`src/rtl/winocnn_pkg.sv`:
```
// rtl/winocnn_pkg.sv - shared scheduler state encoding, tile widths and geometry helpers
package winocnn_pkg;

    localparam int TILE_ADDR_W  = 7;
    localparam int TILE_COORD_W = 4;
    localparam int MAX_DIM      = 10;

    typedef enum logic [2:0] {
        IDLE,
        ISSUE,
        DRAIN,
        DONE,
        REARM
    } sched_state_t;

    // Zero means a single tile; anything past the buffer geometry is pinned to the edge.
    function automatic logic [TILE_COORD_W-1:0] clamp_dim(input logic [7:0] dim);
        if (dim == 8'd0) begin
            return TILE_COORD_W'(1);
        end else if (dim > 8'(MAX_DIM)) begin
            return TILE_COORD_W'(MAX_DIM);
        end
        return dim[TILE_COORD_W-1:0];
    endfunction

    function automatic logic [TILE_ADDR_W-1:0] tile_index(
        input logic [TILE_COORD_W-1:0] y,
        input logic [TILE_COORD_W-1:0] width,
        input logic [TILE_COORD_W-1:0] x
    );
        return {3'b000, y} * {3'b000, width} + {3'b000, x};
    endfunction

endpackage

```
`src/rtl/credit_counter.sv`:
```
// rtl/credit_counter.sv - outstanding-tile credit counter with floor at zero and full flag
module credit_counter #(
    parameter int MAX_OUTSTANDING = 4
) (
    input  logic       clk,
    input  logic       reset,
    input  logic       inc,
    input  logic       dec,
    output logic [3:0] count,
    output logic       full
);

    localparam logic [3:0] MAX_CNT = 4'(MAX_OUTSTANDING);

    logic dec_eff;

    // A retire with nothing outstanding is a spurious pulse and is dropped.
    assign dec_eff = dec && (count != 4'd0);
    assign full    = (count >= MAX_CNT);

    always_ff @(posedge clk) begin
        if (reset) begin
            count <= 4'd0;
        end else if (inc && !dec_eff) begin
            count <= count + 4'd1;
        end else if (dec_eff && !inc) begin
            count <= count - 4'd1;
        end
    end

endmodule

```
`src/rtl/data_tile_scheduler.sv`:
```
// rtl/data_tile_scheduler.sv - raster tile walk with credit throttling; DATA_TILE_SCHED_PERF_EN adds a stall counter
module data_tile_scheduler
    import winocnn_pkg::*;
#(
    parameter int MAX_OUTSTANDING = 4
) (
    input  logic                    clk,
    input  logic                    reset,
    input  logic [7:0]              block_width_i,
    input  logic [7:0]              block_height_i,
    input  logic [3:0]              data_id_i,
    input  logic                    size_type_i,
    input  logic                    data_prepare_i,
    input  logic                    tile_ready_i,
    input  logic                    pe_done_i,
    output logic                    tile_valid_o,
    output logic [TILE_COORD_W-1:0] tile_x_o,
    output logic [TILE_COORD_W-1:0] tile_y_o,
    output logic [TILE_ADDR_W-1:0]  tile_addr_o,
    output logic [3:0]              data_id_o,
    output logic                    size_type_o,
    output logic                    loop_finished_o,
    output logic                    busy_o,
    output logic [15:0]             perf_stall_cnt_o
);

    sched_state_t            state, next_state;
    logic [TILE_COORD_W-1:0] width_q, height_q, tile_x, tile_y;
    logic [3:0]              data_id_q, outstanding;
    logic                    size_type_q, credit_full;
    logic                    tile_valid, handshake, last_x, last_y, start;

    assign start     = (state == IDLE) && data_prepare_i;
    assign handshake = tile_valid && tile_ready_i;
    assign last_x    = (tile_x == width_q - 4'd1);
    assign last_y    = (tile_y == height_q - 4'd1);

    credit_counter #(.MAX_OUTSTANDING(MAX_OUTSTANDING)) u_credit (
        .clk   (clk),
        .reset (reset),
        .inc   (handshake),
        .dec   (pe_done_i),
        .count (outstanding),
        .full  (credit_full)
    );

    always_comb begin
        next_state      = state;
        tile_valid      = 1'b0;
        loop_finished_o = 1'b0;
        case (state)
            IDLE:  if (data_prepare_i) next_state = ISSUE;
            ISSUE: begin
                tile_valid = !credit_full;
                if (handshake && last_x && last_y) next_state = DRAIN;
            end
            DRAIN: if (outstanding == 4'd0) next_state = DONE;
            DONE: begin
                loop_finished_o = 1'b1;
                next_state      = REARM;
            end
            REARM: if (!data_prepare_i) next_state = IDLE;
            default: next_state = IDLE;
        endcase
    end

    always_ff @(posedge clk) begin
        if (reset) begin
            state       <= IDLE;
            width_q     <= TILE_COORD_W'(1);
            height_q    <= TILE_COORD_W'(1);
            tile_x      <= '0;
            tile_y      <= '0;
            data_id_q   <= 4'd0;
            size_type_q <= 1'b0;
        end else begin
            state <= next_state;
            if (start) begin
                width_q     <= clamp_dim(block_width_i);
                height_q    <= clamp_dim(block_height_i);
                data_id_q   <= data_id_i;
                size_type_q <= size_type_i;
                tile_x      <= '0;
                tile_y      <= '0;
            end else if (handshake) begin
                // The final tile leaves the coordinates parked on the last position.
                if (!last_x) begin
                    tile_x <= tile_x + 4'd1;
                end else if (!last_y) begin
                    tile_x <= '0;
                    tile_y <= tile_y + 4'd1;
                end
            end
        end
    end

`ifdef DATA_TILE_SCHED_PERF_EN
    logic [15:0] stall_cnt;

    always_ff @(posedge clk) begin
        if (reset || start) begin
            stall_cnt <= 16'd0;
        end else if ((state == ISSUE) && !handshake && (stall_cnt != 16'hFFFF)) begin
            stall_cnt <= stall_cnt + 16'd1;
        end
    end

    assign perf_stall_cnt_o = stall_cnt;
`else
    assign perf_stall_cnt_o = 16'd0;
`endif

    assign tile_valid_o = tile_valid;
    assign tile_x_o     = tile_x;
    assign tile_y_o     = tile_y;
    assign tile_addr_o  = tile_index(tile_y, width_q, tile_x);
    assign data_id_o    = data_id_q;
    assign size_type_o  = size_type_q;
    assign busy_o       = (state != IDLE);

endmodule

```
`config.mk`:
```
export PLATFORM = ihp-sg13g2
export DESIGN_NAME = data_tile_scheduler
export DESIGN_NICKNAME = d
export VERILOG_FILES = /design/src/rtl/winocnn_pkg.sv /design/src/rtl/credit_counter.sv /design/src/rtl/data_tile_scheduler.sv
export SDC_FILE = /design/constraint.sdc
export NUM_CORES = 1
export LEC_CHECK = 0
export ABC_AREA = 1
export BUFFER_PORTS_ARGS = -buffer_cell sg13g2_buf_2
export CAP_MARGIN = 30
export CORE_MARGIN = 35
export CORE_UTILIZATION = 35
export DETAILED_ROUTE_END_ITERATION = 7
export HOLD_SLACK_MARGIN = 0.02
export SYNTH_ARGS = -nofsm -noshare
export SYNTH_HDL_FRONTEND = slang
export SYNTH_HIERARCHICAL = 1
export SYNTH_SLANG_ARGS = --single-unit
```
`constraint.sdc`:
```
create_clock -name clk -period 1.9 [get_ports clk]
set_input_delay 0.38 -clock clk [delete_from_list [all_inputs] [get_ports clk]]
set_output_delay 0.38 -clock clk [all_outputs]
set_load 0.02 [all_outputs]
```
-- Yosys cells after proc, flatten, opt, wreduce, memory -nomap -nowiden
Cells that the tools add are included.
- logic and storage cells: 77
- output and inout bits: 39
- bits in latches: 0
- memories kept: 0
- bits in registers: 28
- bits in read-only memories: 0
- memory bits (writable): 0
- muxes and demuxes: 25
- add/subtract/negate cells: 7
- equal/unequal tests: 11
- divide/modulo/power cells: 0
- magnitude comparators: 3
- reduce and logical (&&, ||, !) cells: 21
- bitwise logic cells: 1
- $mul: 1
- shift operators: 0
- operator list (kind ; count):
    $mux W4 ; 10
    $gt A8 B4 Y1 const B ; 2
    $logic_not A8 Y1 ; 2
    $pmux W3 S5 ; 1
    $add A4 B1 Y4 const B ; 3
    $mux W3 ; 4
    $sub A4 B1 Y4 const B ; 3
    $mux W1 ; 10
    $ne A2 B2 Y1 const B ; 5
    $eq A4 B4 Y1 ; 2
    $add A7 B4 Y7 ; 1
    $logic_and A1 B1 Y1 ; 7
    $mul A4 B4 Y7 ; 1
    $eq A3 B2 Y1 const B ; 2
    $ge A4 B3 Y1 const B ; 1
    $logic_not A4 Y1 ; 1
    $reduce_and A4 Y1 ; 1
    $reduce_bool A4 Y1 ; 1
    $eq A3 B1 Y1 const B ; 1
    $eq A3 B3 Y1 const B ; 1
    $logic_not A1 Y1 ; 3
    $logic_not A3 Y1 ; 1
    $reduce_and A3 Y1 ; 1
    $reduce_bool A3 Y1 ; 1
    other kinds (4) ; 4

-- Longest topological paths before layout
Gate-level depths: netlist (run 1).
- word-level depth: 8
- gate-level depth with buffers: 20
- gate-level depth less buffers: 20

-- Cells and area by module
The synthesis (run 1) kept the hierarchy.
- by module, submodules not included (module ; instances ; cells an instance ; area each (µm²) ; seq. area each (µm²)):
    data_tile_scheduler ; 1 ; 290 ; 3498.1 ; 1175.7
    credit_counter ; 1 ; 39 ; 493.5 ; 196.0

-- Least setup slack after synthesis (run 1)
Ideal clock, no wire load.
- path kind: flip-flop to output port
- start: register tile_y[1], in the netlist tile_y_o[1]
- end: output tile_addr_o[5]
- required time: 1520 ps
- stages on the path, launching flop included: 16
- arrival time: 1470 ps
- setup slack: 50 ps
- path through: dfrbpq_1 -> nand2_2 -> inv_2 -> nand2_2 -> nand2_1 -> nand2_1 -> nand2_1 -> nand2_1 -> nand2_1 -> nand2_2 -> and2_1 -> xnor2_1 -> xnor2_1 -> nand3_1 -> nand2_2 -> xor2_1
- longest elaborated chain between the ends: 2
- RTL lines (element ; line ; source):
    start, declared ; data_tile_scheduler.sv:28 ; logic [TILE_COORD_W-1:0] width_q, height_q, tile_x, tile_y;
    start signal, assigned ; data_tile_scheduler.sv:91 ; tile_y <= tile_y + 4'd1;
    $mul A4 B4 Y7 ; winocnn_pkg.sv:31 ; return {3'b000, y} * {3'b000, width} + {3'b000, x};
    $add A7 B4 Y7 ; winocnn_pkg.sv:31 ;
    end, declared ; data_tile_scheduler.sv:19 ; output logic [TILE_ADDR_W-1:0] tile_addr_o,
No other way between the ends.

-- Worst setup path after layout (run 1)
- start: register tile_y[1], in the netlist tile_y_o[1]
- end: output tile_addr_o[6]
Same word-level chain as after synthesis.

==> summary.txt, run 1 <==
Setup path
  • CP Class: reg2out
  • Crit start category: register
  • FF-to-FF End: state[2]$_SDFFE_PP0P_
  • CP Capture Type: output pin
  • Start point of the critical path: tile_y_o[1]$_SDFFE_PP0P_
  • Peak fanout along the critical path: 5
  • Required time worst endpoint: 1520 ps
  • Crit path DAT: 1770 ps
  • R2R Path Start: width_q[0]$_SDFFE_PP1P_
  • R2R Setup Slk: 210 ps
  • Crit path to: tile_addr_o[6]
  • Worst-case reg-to-reg path depth: 13

Clock network
  • Clock Latency Late Sink: 200 ps
  • Max Root-Sink Buffers: 2
  • CTS root buffer: buf_4
  • Clock tree from TritonCTS: built
  • Clock slew at reported path FFs: 50 ps
  • Hold_buf cts: 0
  • H-tree depth: 2
  • Clock sink total: 28
  • Num CTS Buffers: 5

Timing
  • Fin Hold WS: 300 ps
  • Worst Skew: 5.50 ps
  • Min cycle time layout: 2150 ps
  • Fmax achieved: 465 MHz
  • Final setup viols: 5
  • RSZ-0062 raised after global routing: yes
  • Final hold vios: 0
  • Sum of negative setup slack: -815 ps
  • Final period utilization: 1.13
  • Final setup margin: -251 ps
  • Worst-margin pin slew: 231 ps
  • Pins over their fanout limit: 0
  • Slew Limit Fails: 0
  • Slew margin rel.: 0.908

Synth
  • Post-synthesis cell type count: 27
  • Register area share after synthesis: 0.344
  • Mean post-synth cell area: 12.1 um2
  • Mapped Cells: 329
  • Largest family of logic cells by synthesized area: simple AND/OR/NAND/NOR gates
  • Top_reg_cell synth: dfrbpq_1
  • Cell Area, Synth: 3990 um2
  • Compound-Gate Fraction of Synth Area: 0.109
  • Syn. warnings: 4
  • Simple-gate portion of the synthesized area: 0.331
  • Post-synthesis mux area share: 0
  • Synthesized flop and latch total: 28
  • Xor and xnor area share after synthesis: 0.113

Power
  • VDD IR max: 4.79 mV
  • Pwr/cell area: 290 nW/um2
  • Leakage: 372 nW

Floorplanning
  • # IOs: 65
  • Die Area: 31300 um2
  • Initial core utilization: 0.367
  • Core region area: 10900 um2
  • Tap Count: 0
  • Die Y: 177 um
  • Row cnt: 27
  • Die X: 177 um

Outcome
  • Failing checks: setup timing
  • Status: finished, violations left

GRT
  • First-pass GRT wire length: 14100 um
  • Vias in the first global route: 2188
  • GR Overflow Total: 0
  • Largest net degree at the start of global routing: 8
  • Total GRT Usage: 0.0400
  • Initial antenna violation count: 0

Routing
  • Routed wl Metal4: 204 um
  • Post-route ant nets: 0
  • Max Used Layer: Metal4
  • Drt pass-1 iters: 4
  • Post-route DRC: 0
  • WL Metal2: 5430 um
  • Vias: 2203
  • 1st-iter DRT viols: 88
  • Routed wire length: 9510 um
  • Routed wl Metal3: 3880 um
  • Routed wire per std cell: 21.1 um
  • Vias per std cell: 4.90

Final layout
  • Area Growth Syn to Fin: 26.6%
  • Register area: 1380 um2
  • Layout cell share with drive strength beyond 1: 0.204
  • Most frequent cells in the layout: buf_2, inv_1, nand2_1, buf_1
  • # fillers: 727
  • Multi-input logic area: 2230 um2
  • Post-layout util: 0.465
  • Commonest non-fill, non-tap cell in the layout: buf_2
  • Fin nets: 478
  • Antenna diode count: 0
  • Final cell count without fillers: 450

Placement
  • Pre-CTS setup slack: -58.3 ps
  • Routability congestion estimate: 0.521
  • Detailed placement HPWL: 7710 um
  • DP Cell Count: 419
  • Number of buffers added on ports: 48

Flow run
  • Maxcap violations: 0

Min path
  • HP Class: reg2reg
[cell families (layout without fill, tap and decap cells)]
| logic type | after synthesis | after routing |
|---|---|---|
| other | 3 | 44 |
| buffers and inverters | 66 | 146 |
| DFF | 28 | 28 |
| AOI/OAI and AO/OA | 45 | 45 |
| xor gates and xnor gates | 31 | 31 |
| and+or+nand+nor | 156 | 156 |
[worst min path at each step]
stage	start	to	slack (ps)	cells after the start
final	data_id_o[3]$_SDFFE_PP0P_	data_id_o[3]$_SDFFE_PP0P_	300	2
after global routing	data_id_o[1]$_SDFFE_PP0P_	data_id_o[1]$_SDFFE_PP0P_	320	2
after CTS	size_type_o$_SDFFE_PP0P_	size_type_o$_SDFFE_PP0P_	310	2
after detailed placement	data_id_o[2]$_SDFFE_PP0P_	data_id_o[2]$_SDFFE_PP0P_	290	2
after global placement	data_id_o[1]$_SDFFE_PP0P_	data_id_o[1]$_SDFFE_PP0P_	290	2
after floorplan	height_q[3]$_SDFFE_PP0P_	height_q[3]$_SDFFE_PP0P_	280	2
[registers in the layout (all words and copies together), names as in the netlist]
name and flops:
data_id_o 4, height_q 4, tile_x_o 4, width_q 4
state 3, size_type_o 1, u_credit/count 4, tile_y_o 4
[power breakdown]
| group | internal (W) | switching (W) |
|---|---|---|
| combinational | 0.000124 | 0.000194 |
| sequential | 0.000878 | 0.0000501 |
| clock | 0.0000975 | 0.000123 |
| total | 0.00110 | 0.000366 |
[routing by layer]
layer   track usage  vias to the layer above
Metal5            0                        -
Metal4            0                        0
Metal3       0.0605                       44
Metal2        0.104                      912
Metal1            -                     1247
[critical path, stage by stage, from the launching register on]
cell and delay, ps:
dfrbpq_2 220, nand2_2 60, inv_2 40, buf_1 70
buf_1 60, buf_1 70, buf_1 70, buf_1 70
buf_1 70, a21oi_1 80, xnor2_1 120, xor2_1 160
xor2_1 190, nand2_2 90, nand2_2 40, nand2_2 40
nand2_2 40, buf_8 70
[cells in the mapped netlist (2+ instances only)]
cell type	number	area share
a21oi_1	14	0.032
dfrbpq_1	28	0.34
a21oi_2	2	0.0073
nor2_2	2	0.0055
o21ai_1	25	0.057
inv_1	47	0.064
xor2_1	11	0.040
nor2_1	28	0.051
and2_1	4	0.0091
nor3_1	14	0.032
xnor2_1	20	0.073
buf_1	18	0.033
nor2b_1	12	0.027
nor4_1	4	0.011
nand3_1	20	0.045
nand2_1	49	0.089
a21o_1	2	0.0064
nand2b_1	4	0.0091
tiehi	2	0.0036
nand2_2	16	0.044
[what timing repair did]
| item | in CTS | in global routing |
|---|---|---|
| setup buffers | 22 | 12 |
| cloned | 0 | 0 |
| endpoints found under the hold margin | 0 | 0 |
| gates resized for setup | 14 | 5 |
| setup endpoints to repair | 4 | 5 |
| pin swaps | 11 | 12 |
[per-stage QoR]
stage,cell area [um2],power (W)
2_1_floorplan,4290,0.00116
3_3_place_gp,4730,0.00124
3_5_place_dp,4730,0.00125
4_1_cts,5000,0.00147
5_1_grt,5050,0.00156
6_report,5050,0.00147
[layout make-up]
cell class	count	share of cell area
multi-input cells	232	0.442
tie cells	44	0.0632
repair buffers	93	0.155
inverters	48	0.0524
clock buffers	5	0.0144
flip-flops and latches	28	0.274
Power figures use the tool's default switching activity.
==> run 2, diff against run 1 <==
- ABC_AREA: 1 -> 0
- CTS_CLUSTER_DIAMETER: default -> 30
==> run 2 against run 1 <==
Net effect: the run still ends with setup timing unresolved; count of clock-buffer cells in the layout rose by 3; final cell count rose by 11%; wire length increased by 14%; global-route usage up 0.18 points; final area up 15%; sequential power is 9.7% lower; register-to-register slack better by 110 ps; via count is 22% higher; sequential cell count is the same; non-clock buffer count grew 23; highest routed layer unchanged.
==> summary.txt, run 2 <==
Outcome
  • Status: finished, violations left
  • Failing checks: setup timing

Final layout
  • Layout cell share with drive strength beyond 1: 0.162
  • Antenna diode count: 0
  • Most frequent cells in the layout: buf_1, buf_2, nor2_1
  • Fin nets: 525
  • Area Growth Syn to Fin: 23.0%
  • Post-layout util: 0.457
  • Commonest non-fill, non-tap cell in the layout: buf_1
  • Final cell count without fillers: 500

Routing
  • Post-route DRC: 0
  • Vias per std cell: 5.37
  • Post-route ant nets: 0
  • Vias: 2684
  • Routed wire per std cell: 21.7 um
  • Drt pass-1 iters: 4
  • Routed wire length: 10900 um
  • 1st-iter DRT viols: 125

Clock network
  • Clock slew at reported path FFs: 50 ps
  • Clock tree from TritonCTS: built
  • Clock Latency Late Sink: 200 ps
  • Hold_buf cts: 0
  • CTS root buffer: buf_4
  • H-tree depth: 2
  • Clock sink total: 28
  • Num CTS Buffers: 5
  • Max Root-Sink Buffers: 2

Synth
  • Post-synthesis cell type count: 34
  • Most frequent cell after synthesis: nor2_1
  • Cell accounting for the most synthesized area: dfrbpq_1
  • Top_reg_cell synth: dfrbpq_1
  • Cell Area, Synth: 4710 um2
  • Area contributors post-synth: dfrbpq_1, xnor2_1, a21oi_1, nor2_1, o21ai_1
  • Syn. warnings: 4
  • Mapped Cells: 372
  • Synthesized flop and latch total: 28
  • Register area share after synthesis: 0.291
  • Post-synth top cells: nor2_1, a21oi_1, dfrbpq_1, nand2_1
  • Top cell type's share of synthesized area: 0.291
  • Mean post-synth cell area: 12.7 um2

Floorplanning
  • Die X: 186 um
  • Row cnt: 29
  • Core region area: 12700 um2
  • Die Y: 186 um
  • Initial core utilization: 0.372
  • # IOs: 65
  • Tap Count: 0
  • Die Area: 34600 um2

Timing
  • Final hold vios: 0
  • Slew Limit Fails: 0
  • Pins over their fanout limit: 0
  • Worst-margin pin slew: 265 ps
  • Final setup viols: 3
  • Final period utilization: 1.11
  • Fmax achieved: 476 MHz
  • RSZ-0062 raised after global routing: yes
  • Slew margin rel.: 0.894
  • Worst Skew: 9.09 ps
  • Sum of negative setup slack: -522 ps
  • Final setup margin: -202 ps
  • Min cycle time layout: 2100 ps

GRT
  • Initial antenna violation count: 0
  • Metal3 GRT Util: 0.0599
  • Vias in the first global route: 2625
  • GR Overflow Total: 0
  • Routing usage on Metal2: 0.113
  • Total GRT Usage: 0.0417
  • Most used routing layer in global routing: Metal2
  • Largest net degree at the start of global routing: 9
  • First-pass GRT wire length: 16700 um
  • Metal4 usage: 0

Setup path
  • Crit start category: register
  • Required time worst endpoint: 1520 ps
  • Peak fanout along the critical path: 8
  • CP Class: reg2out
  • Crit path DAT: 1720 ps
  • CP Capture Type: output pin

Placement
  • Routability congestion estimate: 0.503
  • DP Cell Count: 480
  • Number of buffers added on ports: 48
  • Detailed placement HPWL: 8920 um

Power
  • Total power draw: 0.00129 W
  • VDD IR max: 3.18 mV
  • Leakage: 441 nW
  • Pwr/cell area: 222 nW/um2

Flow run
  • Maxcap violations: 0

Min path
  • HP Class: reg2reg
-- run 2: cell count changes in the layout (fill, tap and decap cells not counted), sizes merged, moves of 5 or more --
cell,previous run,this run
nand2,65,30
a22oi,1,12
and3,1,6
nor2b,12,7
buf,98,124
inv,48,16
nor2,30,39
nand2b,4,17
a21o,2,12
xnor2,20,25
a21oi,16,36
-- run 2: critical path, cell delays in order (launching register included) --
cell,delay (ps)
dfrbpq_2,240
and2_1,110
a22oi_1,80
o21ai_1,190
xor2_1,180
xnor2_1,150
a21oi_2,140
buf_1,100
o21ai_1,100
xnor2_1,110
buf_2,110
-- run 2: what timing repair did --
action / in CTS / in global routing
endpoints found under the hold margin: 0 / 0
endpoints found under the setup margin: 4 / 4
pin swaps: 14 / 2
setup buffers: 15 / 1
gates resized for setup: 13 / 1
-- run 2: stage by stage --
step	setup WS (ps)	hold slack [ps]	area, um2
2_1_floorplan	1.54	276	5070
6_report	-202	305	5800
5_1_grt	-365	322	5800
3_5_place_dp	-36.6	294	5550
4_1_cts	-189	309	5810
3_3_place_gp	-21.3	288	5550
-- run 2: path summary, 6_finish.rpt --
kind	endpoint	slack [ps]	startpoint	cells after the start
max reg2reg	tile_y_o[3]$_SDFFE_PP0P_	320	u_credit/count[2]$_SDFFE_PP0P_	9
min	data_id_o[0]$_SDFFE_PP0P_	300	data_id_o[0]$_SDFFE_PP0P_	2
max	tile_addr_o[6]	-200	tile_y_o[2]$_SDFFE_PP0P_	10
min reg2reg	data_id_o[0]$_SDFFE_PP0P_	300	data_id_o[0]$_SDFFE_PP0P_	2
-- run 2: power breakdown --
part | total (W) | internal (W) | switching [W]
registers | 0.000838 | 0.000822 | 0.0000163
clock network | 0.000240 | 0.000115 | 0.000125
logic | 0.000207 | 0.0000833 | 0.000123
total | 0.00129 | 0.00102 | 0.000264
-- run 2: cells by family after synthesis --
logic type             Yosys count  synth area share
AND/OR/NAND/NOR                161             0.302
AO/OA/AOI/OAI                   88             0.189
buffers and inverters           53            0.0905
XOR/XNOR                        35             0.108
flip-flops                      28             0.291
multiplexers                     4            0.0154
other                            3           0.00462
-- run 2: final cells by class --
class / instances / area [um2]
fill: 838 / 6880
multi-input combinational: 288 / 2910
sequential: 28 / 1380
timing repair buffer: 116 / 1010
tie: 44 / 319
clock buffer: 8 / 94.3
inverter: 16 / 87.1
-- run 2: layer usage --
layer / wire [um] / part of all wire / up-vias
Metal5: 0 / 0 / -
Metal4: 172 / 0.016 / 0
Metal3: 4270 / 0.39 / 31
Metal2: 6410 / 0.59 / 1159
Metal1: - / - / 1494
==> run 3, diff against run 2 <==
- CORE_UTILIZATION: 35 -> 57
- PLACE_DENSITY: default -> 0.83
==> run 3 against run 2 <==
Net effect: the run still ends with setup timing unresolved; non-clock buffer count up 3; final cell count up 0.60%; global-route usage rose by 1.4 points; highest routed layer unchanged; final area grew 2.3%; critical path depth up 4; combinational power is essentially flat.
==> summary.txt, run 3 (synthesized netlist as in run 2, its figures left out) <==
Timing
  • Final setup margin: -204 ps
  • Slew Limit Fails: 0
  • Final hold vios: 0
  • Worst Skew: 5.13 ps
  • Final setup viols: 4
  • Min cycle time layout: 2100 ps
  • Worst-margin pin slew: 259 ps
  • RSZ-0062 raised after global routing: yes
  • Slew margin rel.: 0.897
  • Pins over their fanout limit: 0
  • Fmax achieved: 475 MHz
  • Fin Hold WS: 304 ps
  • Final period utilization: 1.11

Final layout
  • Most frequent cells in the layout: buf_2, buf_1, nor2_1
  • Area Growth Syn to Fin: 25.9%
  • Final cell count without fillers: 503
  • Layout cell share with drive strength beyond 1: 0.185
  • # fillers: 366
  • Commonest non-fill, non-tap cell in the layout: buf_2
  • Antenna diode count: 0
  • Fin nets: 528

Clock network
  • Clock slew at reported path FFs: 50 ps
  • Clock Latency Late Sink: 200 ps
  • CTS root buffer: buf_4
  • Clock tree from TritonCTS: built
  • Max Root-Sink Buffers: 2
  • H-tree depth: 2
  • Num CTS Buffers: 5
  • Clock sink total: 28
  • Hold_buf cts: 0

Min path
  • Hold Path End: data_id_o[3]$_SDFFE_PP0P_
  • Worst hold stages: 2
  • Min-delay src: data_id_o[3]$_SDFFE_PP0P_
  • HP Class: reg2reg

Setup path
  • R2R Setup Slk: 220 ps
  • FF-to-FF End: tile_y_o[3]$_SDFFE_PP0P_
  • Peak fanout along the critical path: 5
  • Crit start category: register
  • CP Capture Type: output pin
  • R2R Path Start: width_q[0]$_SDFFE_PP1P_
  • Crit path DAT: 1720 ps
  • CP Class: reg2out
  • Required time worst endpoint: 1520 ps
  • Worst-case reg-to-reg path depth: 10

Floorplanning
  • Die Y: 161 um
  • Die Area: 25900 um2
  • Tap Count: 0
  • # IOs: 65
  • Die X: 161 um
  • Initial core utilization: 0.598
  • Row cnt: 23
  • Core region area: 7890 um2

Routing
  • Drt pass-1 iters: 4
  • Post-route ant nets: 0
  • Vias per std cell: 5.67
  • Vias: 2851
  • Post-route DRC: 0
  • Routed wire per std cell: 22.0 um
  • 1st-iter DRT viols: 250
  • Routed wire length: 11100 um

Placement
  • Number of buffers added on ports: 48
  • DP Cell Count: 477
  • Routability congestion estimate: 0.516
  • Detailed placement HPWL: 8930 um

Outcome
  • Status: finished, violations left
  • Failing checks: setup timing

GRT
  • Total GRT Usage: 0.0552
  • Vias in the first global route: 2631
  • First-pass GRT wire length: 16900 um
  • Initial antenna violation count: 0
  • GR Overflow Total: 0
  • Largest net degree at the start of global routing: 9

Power
  • Leakage: 159 nW
  • Pwr/cell area: 217 nW/um2
  • VDD IR max: 2.25 mV
  • Total power draw: 0.00129 W

Flow run
  • Maxcap violations: 0
-- run 3: metal layers --
layer | GRT usage | routed length (um)
Metal5 | 0 | 0
Metal4 | 0 | 444
Metal3 | 0.0683 | 3910
Metal2 | 0.163 | 6710
-- run 3: power breakdown --
group	switching [W]	internal, W	total [W]
clock	0.000129	0.000115	0.000244
sequential	0.0000166	0.000822	0.000838
combinational	0.000125	0.0000815	0.000207
total	0.000270	0.00102	0.00129
-- run 3: per-stage QoR --
stage	setup WS, ps	TNS (ps)	utilization	instance area (um2)
floorplan	1.54	0	-	5070
global placement	27.9	0	0.702	5540
detailed placement	-77.8	-107	0.702	5540
CTS	-184	-660	0.742	5850
global route	-358	-1290	0.752	5930
finish	-204	-713	0.752	5930
-- run 3: cell type report --
cell class | instances | area [um2] | area share
multi-input cells | 288 | 2930 | 0.494
flip-flops and latches | 28 | 1380 | 0.233
repair buffers | 119 | 1110 | 0.188
tie cells | 44 | 319 | 0.0538
clock buffers | 8 | 94.3 | 0.0159
inverters | 16 | 92.5 | 0.0156
-- run 3: what timing repair did --
item,4_1_cts,5_1_grt
setup buffers,14,5
gates cloned,0,0
gates resized for setup,20,14
pin swaps,13,11
endpoints found under the setup margin,4,4
-- run 3: worst max-delay path, stage by stage (launching register included) --
cell and delay [ps]:
dfrbpq_2 230, buf_8 90, nand2_2 50, a21o_1 140, a21o_1 130, or4_1 230, buf_1 80, buf_1 60
buf_1 60, buf_1 60, buf_1 70, a21oi_1 80, nor2_1 60, xnor2_1 90, buf_2 100
-- run 3: worst max path at each step --
stage / from / to / slack (ps) / depth (start not counted)
finish: tile_y_o[2]$_SDFFE_PP0P_ / tile_addr_o[3] / -200 / 14
global route: width_q[2]$_SDFFE_PP0P_ / tile_addr_o[5] / -360 / 9
CTS: tile_y_o[1]$_SDFFE_PP0P_ / tile_addr_o[5] / -180 / 9
detailed placement: width_q[1]$_SDFFE_PP0P_ / tile_addr_o[5] / -80 / 11
global placement: width_q[1]$_SDFFE_PP0P_ / tile_addr_o[5] / 30 / 11
floorplan: tile_y_o[2]$_SDFFE_PP0P_ / tile_addr_o[5] / 2 / 9
